This run uses the IHP SG13G2 PDK with a modified .lib file. The gates' delay, capacitance and power values were changed, so the results differ from those of the original IHP SG13G2. The other PDK files (.lef, .gds, wire RC) are unchanged.

### config.mk
export PLATFORM = ihp-sg13g2
export DESIGN_NAME = pipe_stage_buf
export DESIGN_NICKNAME = d
export VERILOG_FILES = /design/src/rtl/pipe_stage_buf.sv
export SDC_FILE = /design/constraint.sdc
export NUM_CORES = 1
export LEC_CHECK = 0
export BUFFER_PORTS_ARGS = -buffer_cell sg13g2_buf_4
export CORE_ASPECT_RATIO = 1.75
export CORE_UTILIZATION = 30
export CTS_CLUSTER_SIZE = 4
export DETAILED_ROUTE_END_ITERATION = 10
export HOLD_SLACK_MARGIN = 0.05
export LIB_FILES = /design/modified/sg13g2_stdcell_typ_1p20V_25C.lib
export SLEW_MARGIN = 20
export SYNTH_ARGS = -nofsm -noshare
export SYNTH_HDL_FRONTEND = slang
export SYNTH_SLANG_ARGS = --single-unit
### constraint.sdc
create_clock -name clk -period 0.8 [get_ports clk]
set_input_delay 0.16 -clock clk [delete_from_list [all_inputs] [get_ports clk]]
set_output_delay 0.16 -clock clk [all_outputs]
set_load 0.05 [all_outputs]
### src/rtl/pipe_stage_buf.sv
// pipe_stage_buf: DEPTH-entry elastic stage between two pipeline stages, with flush and NOP bubbles.
// Latency: 1 cycle from a push into an empty stage to out_valid/out_data.
// Backpressure: in_ready drops when all DEPTH entries are held, independent of out_ready.
module pipe_stage_buf #(
    parameter int                 DATA_W   = 64,
    parameter int                 DEPTH    = 2,
    parameter logic [DATA_W-1:0]  NOP_DATA = '0,
    localparam int                CW       = $clog2(DEPTH + 1)
) (
    input  logic              clk,
    input  logic              rst,
    input  logic              flush,
    input  logic              in_valid,
    output logic              in_ready,
    input  logic [DATA_W-1:0] in_data,
    output logic              out_valid,
    input  logic              out_ready,
    output logic [DATA_W-1:0] out_data,
    output logic [CW-1:0]     count
);

    localparam int             PW   = (DEPTH > 1) ? $clog2(DEPTH) : 1;
    localparam logic [PW-1:0]  LAST = PW'(DEPTH - 1);
    localparam logic [CW-1:0]  FULL = CW'(DEPTH);

    if (DEPTH < 1 || DATA_W < 1) begin : g_param_check
        $error("pipe_stage_buf: DEPTH and DATA_W must both be >= 1");
    end

    logic [DATA_W-1:0] mem [DEPTH];
    logic [PW-1:0]     wp;
    logic [PW-1:0]     rp;
    logic [CW-1:0]     cnt;
    logic              push;
    logic              pop;

    // Ready/valid come from the occupancy counter only, so no combinational
    // path runs from out_ready back to in_ready.
    assign in_ready  = (cnt != FULL);
    assign out_valid = (cnt != '0);
    assign push      = in_valid & in_ready;
    assign pop       = out_valid & out_ready;
    assign out_data  = out_valid ? mem[rp] : NOP_DATA;
    assign count     = cnt;

    function automatic logic [PW-1:0] ptr_inc(input logic [PW-1:0] p);
        return (p == LAST) ? '0 : p + PW'(1);
    endfunction

    always_ff @(posedge clk or negedge rst) begin
        if (!rst) begin
            wp  <= '0;
            rp  <= '0;
            cnt <= '0;
        end else if (flush) begin
            wp  <= '0;
            rp  <= '0;
            cnt <= '0;
        end else begin
            if (push) wp <= ptr_inc(wp);
            if (pop)  rp <= ptr_inc(rp);
            if (push && !pop)
                cnt <= cnt + CW'(1);
            else if (pop && !push)
                cnt <= cnt - CW'(1);
        end
    end

    // Payload storage is not reset; it is only visible through out_data while cnt != 0.
    always_ff @(posedge clk) begin
        if (push && !flush)
            mem[wp] <= in_data;
    end

endmodule
### ihp-sg13g2_excerpts/config.mk
# From ihp-sg13g2/config.mk (excerpt)
# A value set with ?= is a default, which the design's own settings replace.
export DONT_USE_CELLS += \
sg13g2_lgcp_1 \
sg13g2_sighold \
sg13g2_slgcp_1 \
sg13g2_dfrbp_2
export IO_PLACER_V ?= Metal2
export IO_PLACER_H ?= Metal3
export CORE_MARGIN ?= 17.5
export PLACE_DENSITY ?= 0.65
export MIN_ROUTING_LAYER    ?= Metal2
export MAX_ROUTING_LAYER    ?= Metal5
### ihp-sg13g2_excerpts/tech.lef
# From ihp-sg13g2/lef/sg13g2_tech.lef (excerpt)
LAYER Metal1
  TYPE ROUTING ;
  DIRECTION HORIZONTAL ;
  PITCH 0.42 ;
  WIDTH 0.16 ;
END Metal1
LAYER Metal2
  TYPE ROUTING ;
  DIRECTION VERTICAL ;
  PITCH 0.48 ;
  WIDTH 0.20 ;
END Metal2
LAYER Metal3
  TYPE ROUTING ;
  DIRECTION HORIZONTAL ;
  PITCH 0.42 ;
  WIDTH 0.20 ;
END Metal3
LAYER Metal4
  TYPE ROUTING ;
  DIRECTION VERTICAL ;
  PITCH 0.48 ;
  WIDTH 0.20 ;
END Metal4
LAYER Metal5
  TYPE ROUTING ;
  DIRECTION HORIZONTAL ;
  PITCH 0.42 ;
  WIDTH 0.20 ;
END Metal5
# From ihp-sg13g2/lef/sg13g2_stdcell.lef (excerpt)
SITE CoreSite
  CLASS CORE ;
  SIZE 0.48 BY 3.78 ;
END CoreSite
### ihp-sg13g2_excerpts/setRC.tcl
# From ihp-sg13g2/setRC.tcl (excerpt)
# Resistance in kohm and capacitance in pF, per um of wire. Final timing uses extracted values instead.
set_layer_rc -layer Metal2 -resistance 2.53519E-03 -capacitance 1.69121E-04
set_layer_rc -layer Metal3 -resistance 1.54329E-03 -capacitance 1.82832E-04
set_layer_rc -layer Metal4 -resistance 6.31424E-04 -capacitance 1.66454E-04
set_layer_rc -layer Metal5 -resistance 6.84051E-04 -capacitance 8.57431E-05
set_wire_rc -signal -resistance 2.07259E-03 -capacitance 1.73072E-04
set_wire_rc -clock -resistance 2.48603E-03 -capacitance 1.44812E-04
### ihp-sg13g2_excerpts/modified/cells.lib
/* Modified .lib (not the original IHP SG13G2 values) */
/* Excerpt of the modified library that the flow read. Cells: for some kinds of gate, the type with
   the most total area after synthesis of run 1. It also covers part of the worst setup path after
   synthesis of run 1. Delay tables are given for some arcs of that path, cut to the rows and
   columns near its slews and loads. Of an arc's conditions, only those that set its delay on the
   path are kept. The other tables are samples, cut to their first index points. Other cells,
   attributes and tables are omitted. */
/* /design/modified/sg13g2_stdcell_typ_1p20V_25C.lib (modified) */
library (sg13g2_stdcell_typ_1p20V_25C) {
  delay_model : table_lookup;
  capacitive_load_unit (1,pf);
  leakage_power_unit : "1pW";
  time_unit : "1ns";
  voltage_unit : "1V";
  nom_voltage : 1.2;
  power_lut_template (POWER_7x7ds1) {
    variable_1 : input_transition_time;
    variable_2 : total_output_net_capacitance;
  }
  lu_table_template (TIMING_DELAY_7x7ds1) {
    variable_1 : input_net_transition;
    variable_2 : total_output_net_capacitance;
  }
  power_lut_template (passive_POWER_7x1ds1) {
    variable_1 : input_transition_time;
  }
  cell (sg13g2_a21oi_1) {
    area : 9.072;
    cell_leakage_power : 59.528;
    pin (Y) {
      direction : "output";
      function : "!((A1*A2)+B1)";
      timing () {
        related_pin : "B1";
        timing_sense : negative_unate;
        timing_type : combinational;
        when : "(A1 * !A2)";
        cell_rise (TIMING_DELAY_7x7ds1) {
          index_1 ("0.0186, 0.0966");
          index_2 ("0.039, 0.0648, 0.108");
          values ( \
            "0.16913, 0.263189, 0.42053", \
            "0.191485, 0.285834, 0.443428" \
          );
        }
      }
      internal_power () {
        related_pin : "B1";
        rise_power (POWER_7x7ds1) {
          index_1 ("0.0186, 0.0966, 0.174");
          index_2 ("0.001, 0.0234, 0.039");
          values ( \
            "0.00200635, 0.00240666, 0.00236973", \
            "0.00195317, 0.00218401, 0.00222698", \
            "0.00209094, 0.00211552, 0.00216876" \
          );
        }
      }
    }
    pin (A1) {
      direction : "input";
      capacitance : 0.00310434;
    }
    pin (A2) {
      direction : "input";
      capacitance : 0.00314097;
    }
    pin (B1) {
      direction : "input";
      capacitance : 0.00296464;
    }
  }
  cell (sg13g2_and2_1) {
    area : 9.072;
    cell_leakage_power : 94.9509;
    pin (X) {
      direction : "output";
      function : "(A*B)";
      timing () {
        related_pin : "A";
        timing_sense : positive_unate;
        timing_type : combinational;
        cell_rise (TIMING_DELAY_7x7ds1) {
          index_1 ("0.0186, 0.0966");
          index_2 ("0.001, 0.0234");
          values ( \
            "0.0384525, 0.0783476", \
            "0.0571226, 0.0975821" \
          );
        }
      }
    }
    pin (A) {
      direction : "input";
      capacitance : 0.00277139;
    }
    pin (B) {
      direction : "input";
      capacitance : 0.00276437;
    }
  }
  cell (sg13g2_buf_1) {
    area : 7.2576;
    pin (X) {
      direction : "output";
      function : "A";
      timing () {
        related_pin : "A";
        timing_sense : positive_unate;
        timing_type : combinational;
        cell_fall (TIMING_DELAY_7x7ds1) {
          index_1 ("0.0186, 0.0966");
          index_2 ("0.0234, 0.039");
          values ( \
            "0.0679713, 0.0899476", \
            "0.0895457, 0.111564" \
          );
        }
      }
    }
    pin (A) {
      direction : "input";
      capacitance : 0.00235393;
    }
  }
  cell (sg13g2_buf_16) {
    area : 45.36;
    cell_leakage_power : 1343.83;
    pin (X) {
      direction : "output";
      function : "A";
      timing () {
        related_pin : "A";
        timing_sense : positive_unate;
        timing_type : combinational;
        cell_rise (TIMING_DELAY_7x7ds1) {
          index_1 ("0.0966, 0.174, 0.3294, 0.6408");
          index_2 ("0.001, 0.3744, 0.624");
          values ( \
            "0.0589743, 0.106329, 0.134029", \
            "0.0743564, 0.122981, 0.150558", \
            "0.0967252, 0.148032, 0.175387", \
            "0.127468, 0.185222, 0.212169" \
          );
        }
      }
    }
    pin (A) {
      direction : "input";
      capacitance : 0.0177319;
    }
  }
  cell (sg13g2_dfrbpq_1) {
    area : 48.9888;
    cell_leakage_power : 530.937;
    pin (Q) {
      direction : "output";
      function : "IQ";
      timing () {
        related_pin : "CLK";
        timing_sense : non_unate;
        timing_type : rising_edge;
        cell_rise (TIMING_DELAY_7x7ds1) {
          index_1 ("0.0186, 0.0966");
          index_2 ("0.0648, 0.108");
          values ( \
            "0.296333, 0.40153", \
            "0.329688, 0.434955" \
          );
        }
      }
    }
    pin (CLK) {
      direction : "input";
      capacitance : 0.00285277;
      internal_power () {
        rise_power (passive_POWER_7x1ds1) {
          index_1 ("0.0186, 0.0966, 0.174");
          values ( \
            "0.00850604, 0.00820859, 0.00822891" \
          );
        }
      }
    }
    pin (D) {
      direction : "input";
      capacitance : 0.00146221;
    }
    pin (RESET_B) {
      direction : "input";
      capacitance : 0.00523926;
    }
    ff (IQ,IQN) {
      clear : "RESET_B'";
      clocked_on : "CLK";
      next_state : "D";
    }
  }
  cell (sg13g2_inv_1) {
    area : 5.4432;
    cell_leakage_power : 65.5233;
    pin (Y) {
      direction : "output";
      function : "!(A)";
      timing () {
        related_pin : "A";
        timing_sense : negative_unate;
        timing_type : combinational;
        cell_rise (TIMING_DELAY_7x7ds1) {
          index_1 ("0.0186, 0.0966, 0.174");
          index_2 ("0.001, 0.0234, 0.039");
          values ( \
            "0.0178913, 0.0738603, 0.111479", \
            "0.0346551, 0.11082, 0.149938", \
            "0.0430296, 0.140096, 0.183776" \
          );
        }
      }
    }
    pin (A) {
      direction : "input";
      capacitance : 0.00321154;
    }
  }
  cell (sg13g2_mux2_1) {
    area : 18.144;
    cell_leakage_power : 160.12;
    pin (X) {
      direction : "output";
      function : "(!S*A0)+(S*A1)";
      timing () {
        related_pin : "A0";
        timing_sense : positive_unate;
        timing_type : combinational;
        cell_rise (TIMING_DELAY_7x7ds1) {
          index_1 ("0.0186, 0.0966");
          index_2 ("0.001, 0.0234");
          values ( \
            "0.0381036, 0.0721638", \
            "0.0552318, 0.0894524" \
          );
        }
      }
      internal_power () {
        related_pin : "S";
        rise_power (POWER_7x7ds1) {
          index_1 ("0.0186, 0.0966, 0.174");
          index_2 ("0.001, 0.0234");
          values ( \
            "0.0118906, 0.0123892", \
            "0.0117709, 0.0122442", \
            "0.01173, 0.0121106" \
          );
        }
      }
    }
    pin (A0) {
      direction : "input";
      capacitance : 0.00250249;
    }
    pin (A1) {
      direction : "input";
      capacitance : 0.00259615;
    }
    pin (S) {
      direction : "input";
      capacitance : 0.00454528;
    }
  }
  cell (sg13g2_nand2b_1) {
    area : 9.072;
    cell_leakage_power : 77.1708;
    pin (Y) {
      direction : "output";
      function : "!(!A_N*B)";
      timing () {
        related_pin : "A_N";
        timing_sense : positive_unate;
        timing_type : combinational;
        cell_rise (TIMING_DELAY_7x7ds1) {
          index_1 ("0.0186, 0.0966, 0.174");
          index_2 ("0.001, 0.0234, 0.039");
          values ( \
            "0.0406301, 0.0916991, 0.125646", \
            "0.0666441, 0.118158, 0.152251", \
            "0.0830505, 0.135036, 0.169074" \
          );
        }
      }
    }
    pin (A_N) {
      direction : "input";
      capacitance : 0.00280272;
    }
    pin (B) {
      direction : "input";
      capacitance : 0.00378171;
    }
  }
  cell (sg13g2_nor2_1) {
    area : 7.2576;
    cell_leakage_power : 57.2172;
    pin (Y) {
      direction : "output";
      function : "!(A+B)";
      timing () {
        related_pin : "A";
        timing_sense : negative_unate;
        timing_type : combinational;
        cell_fall (TIMING_DELAY_7x7ds1) {
          index_1 ("0.0186, 0.0966");
          index_2 ("0.001, 0.0234");
          values ( \
            "0.0196147, 0.0597944", \
            "0.0401206, 0.0961327" \
          );
        }
      }
    }
    pin (A) {
      direction : "input";
      capacitance : 0.00364882;
    }
    pin (B) {
      direction : "input";
      capacitance : 0.00350287;
    }
  }
  cell (sg13g2_o21ai_1) {
    area : 9.072;
    cell_leakage_power : 93.7136;
    pin (Y) {
      direction : "output";
      function : "!((A1+A2)*B1)";
      timing () {
        related_pin : "A1";
        timing_sense : negative_unate;
        timing_type : combinational;
        cell_rise (TIMING_DELAY_7x7ds1) {
          index_1 ("0.0186, 0.0966");
          index_2 ("0.001, 0.0234");
          values ( \
            "0.0340892, 0.11405", \
            "0.0486276, 0.130576" \
          );
        }
      }
    }
    pin (A1) {
      direction : "input";
      capacitance : 0.00421444;
    }
    pin (A2) {
      direction : "input";
      capacitance : 0.00417575;
    }
    pin (B1) {
      direction : "input";
      capacitance : 0.00401204;
    }
  }
  cell (sg13g2_tiehi) {
    area : 7.2576;
    cell_leakage_power : 31.3557;
    pin (L_HI) {
      direction : "output";
      function : "1";
    }
  }
  cell (sg13g2_xor2_1) {
    area : 14.5152;
    cell_leakage_power : 184.817;
    pin (X) {
      direction : "output";
      function : "(A^B)";
      timing () {
        related_pin : "A";
        timing_sense : non_unate;
        timing_type : combinational;
        cell_rise (TIMING_DELAY_7x7ds1) {
          index_1 ("0.0186, 0.0966");
          index_2 ("0.001, 0.0234, 0.039");
          values ( \
            "0.0458064, 0.14872, 0.219206", \
            "0.0681249, 0.174538, 0.245253" \
          );
        }
      }
    }
    pin (A) {
      direction : "input";
      capacitance : 0.00735395;
    }
    pin (B) {
      direction : "input";
      capacitance : 0.00657358;
    }
  }
}
# results with the modified .lib
# Cells and area after synthesis of run 1, for the excerpt's cell types
# synth_cells_by_type
cell,n,total_area_um2
dfrbpq_1,132,6466.5
mux2_1,124,2249.9
a21oi_1,68,616.9
nand2b_1,66,598.8
buf_16,7,317.5
buf_1,21,152.4
nor2_1,3,21.8
o21ai_1,2,18.1
inv_1,3,16.3
xor2_1,1,14.5
and2_1,1,9.1
tiehi,1,7.3
types not in the excerpt (12),88,802.0
total,517,11291.0

# Worst setup path after synthesis of run 1, arc by arc
# Ideal clock, no wire load.
# synth_launch
kind,flip-flop to output port
launch_clk_at_ns,0.0000
# synth_path_arcs
cell,pins,edge_in_out,in_slew_ns,fanout,load_cap_pF,cell_delay_ns
dfrbpq_1,CLK->Q,rise->rise,0.0000,2,0.0680,0.2962
buf_16,A->X,rise->rise,0.2482,6,0.0222,0.0879
nor2_1,A->Y,rise->fall,0.0193,2,0.0046,0.0264
buf_1,A->X,fall->fall,0.0198,10,0.0263,0.0724
buf_1,A->X,fall->fall,0.0558,10,0.0289,0.0860
a21oi_1,B1->Y,fall->rise,0.0608,1,0.0500,0.2214
# synth_capture
t_arrival_ns,0.7904
required_ns,0.6400
path_slack_ns,-0.1504

# results with the modified .lib
==> results of run 1 <==
==> routing by layer <==
layer	wire, um	share of wire, %	vias up	global-route usage (%)
Metal1	-	-	2624	-
Metal2	14000	60	1980	16.0
Metal3	9430	40	10	8.95
Metal4	22	0.094	0	0
Metal5	0	0	-	0
==> final cells by class <==
cell class	count	area, sq um	area share (%)
clock buffers	49	1500	7.95
inverters	4	39.9	0.211
multi-input cells	341	4570	24.2
flip-flops and latches	132	6470	34.2
repair buffers	299	5390	28.5
clock inverters	4	21.8	0.115
tie cells	128	929	4.91
==> worst max path at each step <==
stage / end / slack, ns / cells after the start
after global placement: mem[0][42] / 0.02 / 7
final: out_data[28] / -0.10 / 6
after global routing: out_data[38] / -0.17 / 6
after floorplan: mem[1][10] / -0.03 / 7
after detailed placement: mem[0][42] / 0.02 / 7
after CTS: out_data[62] / -0.13 / 6
==> through the flow <==
| stage | std cells | hold slack [ns] |
|---|---|---|
| after floorplan | 644 | 0.201 |
| after global placement | 823 | 0.226 |
| after detailed placement | 823 | 0.227 |
| after CTS | 942 | 0.0654 |
| after global routing | 957 | 0.0547 |
| final | 957 | 0.0901 |
==> cell usage after synthesis <==
| master | instances | area share, % |
|---|---|---|
| buf_4 | 1 | 0.13 |
| tiehi | 1 | 0.064 |
| o21ai_1 | 2 | 0.16 |
| nand4_1 | 1 | 0.096 |
| nand2b_1 | 66 | 5.3 |
| buf_1 | 21 | 1.3 |
| dfrbpq_1 | 132 | 57 |
| nand3_1 | 1 | 0.080 |
| buf_16 | 7 | 2.8 |
| nor4_2 | 1 | 0.19 |
| a21oi_1 | 68 | 5.5 |
| and2_1 | 1 | 0.080 |
| buf_8 | 2 | 0.42 |
| nor2b_2 | 1 | 0.11 |
| a21o_1 | 1 | 0.11 |
| mux2_2 | 5 | 0.88 |
| inv_1 | 3 | 0.14 |
| nand2_1 | 64 | 4.1 |
| inv_4 | 1 | 0.096 |
| nor2_1 | 3 | 0.19 |
| mux2_1 | 124 | 20 |
| buf_2 | 8 | 0.64 |
| xor2_1 | 1 | 0.13 |
| nand3b_1 | 2 | 0.22 |
==> state kept, by name, summed over array words and instances, names as in the netlist <==
| name | flops |
|---|---|
| wp | 1 |
| mem | 128 |
| count | 2 |
| rp | 1 |
==> power by group through the flow <==
stage	sequential [uW]	combinational [uW]	clock (uW)
2_1_floorplan	8840	2680	0
3_3_place_gp	9000	3650	0
3_5_place_dp	9030	3690	0
4_1_cts	9010	4430	7770
5_1_grt	9140	4950	8130
6_report	9000	4630	7640
==> cells by family (layout without fill, tap and decap cells) <==
group	count (synthesis)	in the layout	synth area share, %
mux	129	129	20.8
other cells	1	128	0.0643
compound gates	71	71	5.74
flops	132	132	57.3
buf+inv	43	356	5.59
xor+xnor	1	1	0.129
simple gates	140	140	10.4
==> repair_timing <==
action                                  in CTS  in global routing
endpoints found under the setup margin      65                115
gates resized for setup                    122                 60
pin swaps                                   60                 19
endpoints found under the hold margin      131                  0
hold buffers                                65                  0
setup buffers                                1                 16
==> metrics, run 1 <==
worst-case setup slack after placement between 0.015 and 0.02 ns; number of clock sinks approximately 130; sum of buffers and inverters on the critical path 4; cell at the root of the clock tree buf_8; clock tree from TritonCTS done; Synth Cell Area ~0.011 sq mm; DP Area 0.0148 sq mm; type of origin of the critical path register; maximum number of pins on one net before global-route repair 17; area inside the core boundary 0.0370 sq mm; Top-Level Pins approximately 140; Switch Pwr between 5000 and 6000 uW; detailed-route DRC error count 0; number of setup violations in the final report 65; shortest clock period the worst path allows after layout between 0.9 and 1 ns; final critical-path setup slack -0.102 ns; Area Growth Syn to Fin 67.6%; vias post-DR roughly 4600; post-layout utilization of the core about 51%; reg2reg path depth 8; R2R Path Start count[0]; highest achievable clock rate 1110 MHz; wire length per cell after detailed routing about 24 um; data required time of the worst path 0.64 ns; Worst Clk Skew ~0.0035 ns; number of instances in the synthesized netlist 517; kind of end point of the critical path output port; number of max-capacitance violations reported 0; die outline height 292 um; Comb power frac 21.8%; residual overflow from global routing 0; maximum vdd ir drop roughly 23 mV; setup repair after global routing missed its margin yes; Slew HR 95.0%; result of the run finished, violations left; standard-cell row count 67; register bit count reported by yosys about 130; kind of path behind the tightest hold check input pin to asynchronous set/reset pin; synthesized area per cell 21.8 sq um; Power Dens Cells 1120 mW/mm^2; overall die width about 180 um; deepest clock path buffer count 3; Starting Density 30.6%; leading cell types in the layout, fill and taps excluded 130 x dfrbpq_1, 128 x tiehi, 124 x mux2_1; Clock Pin Slew Worst Setup and Hold Paths 0.02 ns; critical path launch point rp; count of warnings emitted by yosys 1; number of hold violations in the final report 0; highest-delay cell along the critical path dfrbpq_1; post-detailed-placement half-perimeter wirelength 16900 um; final sum of negative setup slack -5.13 ns; # nets final about 1000; post-route cell area approximately 0.019 sq mm; ordered list of cells on the worst path buf_8 > buf_16 > buf_16 > nand2b_1 > a21oi_2 > buf_8; first-pass GRT wire length 36100 um; Critical Path Fanout Max 7; Final period util 113%; post-detailed-routing wire length approximately 23000 um; sequential area share after synthesis 57.3%; number of tap instances 0; 1st-iter DRT viols 183; crit-path leading delay family buffers and inverters; Worst-Margin Slew roughly 0.12 ns; total of buffers placed on input and output ports about 140; number of max-fanout violations in the final report 1; initial antenna violation count 0; kind of critical path register to output port; net switching share of the total power 23.8%; total power about 21000 uW; leading cell type in the layout, fill and taps excluded dfrbpq_1; vias in the first global route 5311; final weighted congestion in routability-driven placement 0.497; delay of the slowest critical-path stage 0.15 ns; total die area 0.0530 sq mm; arrival time at the worst endpoint about 0.74 ns; vias per cell 4.82; filler cell count in the final layout 1988; TritonRoute pass-1 iters 4; Global Route Usage Sum ~6%; P_leak 0.848 uW; post-synth cell types 24; n_diodes 0; clock network fraction of design power between 30 and 40%; R2R Path End mem[0][31]; clock latency on the worst-skew pair ~0.22 ns; share of layout cells above drive strength 1 35.6%; count of final max-slew check failures 0; violated checks fanout limit, setup timing; TritonCTS buffer count 49; deepest level of the CTS H-tree 5; slack of the worst reg-to-reg path 0.02 ns; proportion of power drawn by flip-flops and latches 42.3%; remaining number of nets flagged by the antenna check after routing 0; design internal power 16200 uW
Power figures use the tool's default switching activity.
==> run 2: changes to the inputs <==
--- a/config.mk
+++ b/config.mk
@@ -7,11 +7,14 @@
 export LEC_CHECK = 0
 export BUFFER_PORTS_ARGS = -buffer_cell sg13g2_buf_4
 export CORE_ASPECT_RATIO = 1.75
-export CORE_UTILIZATION = 30
+export CORE_UTILIZATION = 50
 export CTS_CLUSTER_SIZE = 4
 export DETAILED_ROUTE_END_ITERATION = 10
 export HOLD_SLACK_MARGIN = 0.05
 export LIB_FILES = /design/modified/sg13g2_stdcell_typ_1p20V_25C.lib
+export PLACE_DENSITY = 0.78
+export REMOVE_ABC_BUFFERS = 1
+export SKIP_LAST_GASP = 1
 export SLEW_MARGIN = 20
 export SYNTH_ARGS = -nofsm -noshare
 export SYNTH_HDL_FRONTEND = slang
# results with the modified .lib
==> metrics, run 2 (synthesized netlist as in run 1, its figures left out) <==
number of setup violations in the final report 65 (unchanged); vias per cell 5.26 (+9.1%); final sum of negative setup slack -5.44 ns (-0.304 ns); data required time of the worst path 0.64 ns (about the same); # nets final 991 (-3.2%); vias in the first global route 5130 (-3.4%); first-pass GRT wire length 36500 um (+1.1%); final critical-path setup slack -0.139 ns (-0.0371 ns); type of origin of the critical path register; Worst Clk Skew 0.00382 ns (+0.000336 ns); combined flip-flop and latch cell area 0.00647 sq mm (unchanged); Final period util 117% (+4.6 points); clock latency on the worst-skew pair 0.21 ns (about the same); number of hold violations in the final report 0 (unchanged); Comb power frac 20.8% (-1.0 points); clock tree from TritonCTS done; cell at the root of the clock tree buf_8; DP Area 0.0144 sq mm (-2.5%); Global Route Usage Sum 9.28% (+3.3 points); Switch Pwr 5040 uW (-0.58%); proportion of power drawn by flip-flops and latches 43.2% (+0.9 points); violated checks fanout limit, setup timing; net switching share of the total power 24.0% (+0.19 points); post-detailed-routing wire length 24900 um (+6.5%); deepest level of the CTS H-tree 5 (unchanged); TritonRoute pass-1 iters 4 (unchanged); result of the run finished, violations left; kind of end point of the critical path output port; residual overflow from global routing 0 (unchanged); Area Growth Syn to Fin 59.5%; design internal power 15900 uW (-1.6%); total die area 0.0347 sq mm (-34%); wire length per cell after detailed routing 27.0 um (+10%); setup repair after global routing missed its margin yes; leading cell type in the layout, fill and taps excluded dfrbpq_1; Power Dens Cells 1160 mW/mm^2 (+3.6%); overall die width 149 um (-18%); leading cell types in the layout, fill and taps excluded 130 x dfrbpq_1, 128 x tiehi, 124 x mux2_1; post-detailed-placement half-perimeter wirelength 16900 um (-0.20%); count of final max-slew check failures 0 (unchanged); number of max-fanout violations in the final report 1 (unchanged); number of tap instances 0 (unchanged); multi-input gate area in the final layout 0.00445 sq mm (-2.7%); kind of path behind the tightest hold check input pin to register; standard-cell row count 52 (-22%); share of layout cells above drive strength 1 33.8% (-1.9 points); vias post-DR 4860 (+5.3%); # placed instances 807 (-1.9%); TritonCTS buffer count 49 (unchanged); total power 21000 uW (-1.4%); die outline height 234 um (-20%); final weighted congestion in routability-driven placement 0.560 (+13%); detailed-route DRC error count 0 (unchanged); P_leak 0.375 uW (-56%); n_diodes 0 (unchanged); Critical Path Fanout Max 8 (+1); slack of the worst reg-to-reg path 0.02 ns (about the same); arrival time at the worst endpoint 0.78 ns (+0.04 ns); maximum vdd ir drop 18.1 mV (-21%); Final Non-Filler Cells 924 (-3.4%); number of clock sinks 132 (unchanged); 1st-iter DRT viols 219 (+20%); filler cell count in the final layout 742 (-63%); total of buffers placed on input and output ports 136 (unchanged); kind of critical path register to output port; shortest clock period the worst path allows after layout 0.939 ns (+0.0371 ns); area inside the core boundary 0.0223 sq mm (-40%); Clock Pin Slew Worst Setup and Hold Paths 0.02 ns (about the same); initial antenna violation count 0 (unchanged); Top-Level Pins 137 (unchanged); deepest clock path buffer count 3 (unchanged); Starting Density 50.7% (+20 points); remaining number of nets flagged by the antenna check after routing 0 (unchanged); highest achievable clock rate 1070 MHz (-4.0%); Worst-Margin Slew 0.111 ns (-0.0137 ns); Biggest register mem; Slew HR 95.6% (+0.54 points); clock network fraction of design power 36.0% (about the same); flip-flop count of the largest register after layout 128 (unchanged); maximum number of pins on one net before global-route repair 17 (unchanged); number of max-capacitance violations reported 0 (unchanged); post-route cell area 0.0180 sq mm (-4.8%)
run 2: changes by cell type in the layout (fill, tap and decap cells not counted), moves of 9 or more:
cell / before / now
a21oi_1: 6 / 28
a21oi_2: 62 / 40
buf_1: 27 / 7
buf_16: 30 / 21
buf_2: 21 / 12
buf_4: 83 / 118
buf_8: 122 / 100
run 2: worst paths after layout:
| path | from | end | depth (start not counted) |
|---|---|---|---|
| worst max-delay path | rp | out_data[40] | 6 |
| worst min-delay path | in_data[3] | mem[1][3] | 2 |
| worst max register to register | count[1] | mem[0][38] | 7 |
| worst min register to register | mem[1][28] | mem[1][28] | 1 |
| max in group asynchronous | rst | rp | 1 |
| min in group asynchronous | rst | count[0] | 1 |
run 2: layout make-up:
type | instances | share of cell area [%]
Timing Repair Buffer | 266 | 25.6
Sequential cell | 132 | 35.9
Clock inverter | 4 | 0.121
Tie cell | 128 | 5.16
Inverter | 4 | 0.151
Clock buffer | 49 | 8.35
Multi-Input combinational cell | 341 | 24.7
run 2: power by group through the flow:
stage                     clock (uW)  sequential, uW  combinational [uW]
final                           7550            9070                4360
after global routing            7940            9190                4620
after CTS                       7590            9050                3970
after detailed placement           0            9060                3530
after global placement             0            9000                3450
after floorplan                    0            8910                2530
run 2: critical path, stage by stage (launching register included):
cell	delay [ns]
dfrbpq_2	0.17
buf_8	0.06
buf_4	0.06
buf_8	0.05
nand2b_1	0.07
a21oi_1	0.07
buf_4	0.09
run 2: routing by layer:
| layer | global-route usage (%) | up-vias | wire [um] |
|---|---|---|---|
| Metal1 | - | 2562 | - |
| Metal2 | 25.5 | 2227 | 15400 |
| Metal3 | 12.9 | 69 | 9160 |
| Metal4 | 0 | 2 | 396 |
| Metal5 | 0 | - | 2 |
run 2: timing repair:
item,4_1_cts,5_1_grt
hold endpoints to repair,56,38
hold buffers,33,24
gates resized for setup,85,66
pin swaps,37,17
setup buffers,2,6
endpoints found under the setup margin,66,126
run 2: metrics by stage:
| step | hold WS, ns | setup slack (ns) | util, % |
|---|---|---|---|
| after detailed placement | 0.227 | 0.0128 | 64.7 |
| final | 0.0633 | -0.139 | 80.9 |
| after global routing | 0.0513 | -0.184 | 80.9 |
| after CTS | 0.0503 | -0.124 | 76.8 |
| after global placement | 0.227 | 0.0328 | 64.7 |
| after floorplan | 0.201 | -1.86 | - |
==> run 3: changes to the inputs <==
--- a/config.mk
+++ b/config.mk
@@ -6,14 +6,13 @@
 export NUM_CORES = 1
 export LEC_CHECK = 0
 export BUFFER_PORTS_ARGS = -buffer_cell sg13g2_buf_4
-export CORE_ASPECT_RATIO = 1.75
 export CORE_UTILIZATION = 50
 export CTS_CLUSTER_SIZE = 4
 export DETAILED_ROUTE_END_ITERATION = 10
+export GPL_ROUTABILITY_DRIVEN = 0
 export HOLD_SLACK_MARGIN = 0.05
 export LIB_FILES = /design/modified/sg13g2_stdcell_typ_1p20V_25C.lib
 export PLACE_DENSITY = 0.78
-export REMOVE_ABC_BUFFERS = 1
 export SKIP_LAST_GASP = 1
 export SLEW_MARGIN = 20
 export SYNTH_ARGS = -nofsm -noshare
# results with the modified .lib
==> metrics, run 3 (synthesized netlist as in run 1, its figures left out) <==
result of the run finished, violations left; violated checks fanout limit, setup timing; wire length per cell after detailed routing 28.2 um (+4.6%); crit-path leading delay family buffers and inverters; leading cell type in the layout, fill and taps excluded dfrbpq_1; Final Non-Filler Cells 937 (+1.4%); Final period util 115% (-1.9 points); leading cell types in the layout, fill and taps excluded 130 x dfrbpq_1, 128 x tiehi, 124 x mux2_1; post-detailed-routing wire length 26400 um (+6.1%); first-pass GRT wire length 38300 um (+4.9%); number of hold violations in the final report 0 (unchanged); multi-input gate area in the final layout 0.00460 sq mm (+3.4%); final critical-path setup slack -0.124 ns (+0.0149 ns); delay of the slowest critical-path stage 0.15 ns (-0.02 ns); ordered list of cells on the worst path buf_8 > buf_2 > buf_2 > nand2b_1 > a21oi_2 > buf_8; # nets final 1003 (+1.2%); post-detailed-placement half-perimeter wirelength 16800 um (-0.38%); number of tap instances 0 (unchanged); Biggest register mem; TritonCTS buffer count 49 (unchanged); vias per cell 5.30 (+0.80%); 1st-iter DRT viols 274 (+25%); Metal3 layer wire length in the routed design 9760 um (+6.5%); setup repair after global routing missed its margin yes; detailed-route DRC error count 0 (unchanged); Power Dens Cells 1150 mW/mm^2 (-1.5%); initial antenna violation count 0 (unchanged); Routed Metal4 length 708 um (+79%); vias in the first global route 5298 (+3.3%); # placed instances 805 (-0.25%); total power 21500 uW (+2.3%); number of max-fanout violations in the final report 1 (unchanged); share of layout cells above drive strength 1 36.0% (+2.2 points); final sum of negative setup slack -5.37 ns (+0.0689 ns); Worst-Margin Slew 0.129 ns (+0.0176 ns); data required time of the worst path 0.64 ns (about the same); residual overflow from global routing 0 (unchanged); overall die width 185 um (+25%); kind of end point of the critical path output port; TritonRoute pass-1 iters 4 (unchanged); clock tree from TritonCTS done; area inside the core boundary 0.0221 sq mm (-0.85%); combined flip-flop and latch cell area 0.00647 sq mm (unchanged); sum of buffers and inverters on the critical path 4 (unchanged); vias post-DR 4968 (+2.2%); filler cell count in the final layout 648 (-13%); shortest clock period the worst path allows after layout 0.924 ns (-0.0149 ns); Area Growth Syn to Fin 65.8%; total of buffers placed on input and output ports 136 (unchanged); highest-delay cell along the critical path dfrbpq_1; Top-Level Pins 137 (unchanged); remaining number of nets flagged by the antenna check after routing 0 (unchanged); total die area 0.0343 sq mm (-1.2%); kind of critical path register to output port; type of origin of the critical path register; Global Route Usage Sum 9.97% (+0.69 points); arrival time at the worst endpoint 0.76 ns (-0.02 ns); flip-flop count of the largest register after layout 128 (unchanged); Starting Density 51.1% (+0.43 points); kind of path behind the tightest hold check input pin to register; standard-cell row count 39 (-25%); Worst Clk Skew 0.00595 ns (+0.00213 ns); Min Hold Slack 0.0659 ns (+0.00260 ns); post-layout utilization of the core 84.8% (+3.9 points); n_diodes 0 (unchanged); Metal2 Wirelength 16000 um (+3.8%); die outline height 185 um (-21%); maximum vdd ir drop 17.7 mV (-2.6%); Slew HR 94.9% (-0.70 points); P_leak 0.366 uW (-2.4%); Critical Path Fanout Max 8 (unchanged); highest achievable clock rate 1080 MHz (+1.6%); clock latency on the worst-skew pair 0.22 ns (about the same); cell at the root of the clock tree buf_8; Clock Pin Slew Worst Setup and Hold Paths 0.01 ns (about the same); number of clock sinks 132 (unchanged); deepest clock path buffer count 3 (unchanged); deepest level of the CTS H-tree 5 (unchanged); number of max-capacitance violations reported 0 (unchanged); maximum number of pins on one net before global-route repair 17 (unchanged); count of final max-slew check failures 0 (unchanged); number of setup violations in the final report 66 (+1.5%)
-- run 3: cell types whose count changed in the layout (fill, tap and decap cells not counted), sizes merged --
cell         previous run  this run
dlygate4sd3            57        62
buf                   258       266
-- run 3: area by class of cell --
cell class                 count  area share [%]
inverter                       4           0.213
sequential                   132            34.6
tie                          128            4.96
multi-input combinational    341            24.6
timing repair buffer         278            27.5
clock inverter                 4           0.116
clock buffer                  50            8.07
-- run 3: power breakdown --
group          switching [uW]  internal [uW]
Combinational            2100           2630
Sequential                643           8430
Clock                    2560           5100
Total                    5310          16200
-- run 3: timing repair --
action	4_1_cts	5_1_grt
setup endpoints to repair	65	159
pin swaps	53	13
hold buffers	59	3
hold endpoints to repair	98	4
setup buffers	9	8
gates resized for setup	117	77
-- run 3: metrics by stage --
stage	setup WS, ns	instance area [sq um]
floorplan	-0.0296	12500
global placement	0.0236	14500
detailed placement	0.00380	14500
CTS	-0.130	18100
global route	-0.184	18700
finish	-0.124	18700
-- run 3: worst paths after layout --
check / start / end / slack (ns) / depth (start not counted)
setup reg to reg: count[1] / mem[1][55] / 0.02 / 8
hold reg to reg: mem[0][42] / mem[0][42] / 0.23 / 1
max in group asynchronous: rst / count[0] / 0.69 / 1
hold / removal: in_data[24] / mem[1][24] / 0.07 / 2
setup / recovery: rp / out_data[51] / -0.12 / 6
min in group asynchronous: rst / wp / 0.09 / 1
-- run 3: metal layers --
metal	vias up	track usage [%]	part of all wire (%)
Metal5	-	0	0.061
Metal3	104	13.8	37
Metal1	2586	-	-
Metal4	6	0	2.7
Metal2	2272	27.5	60
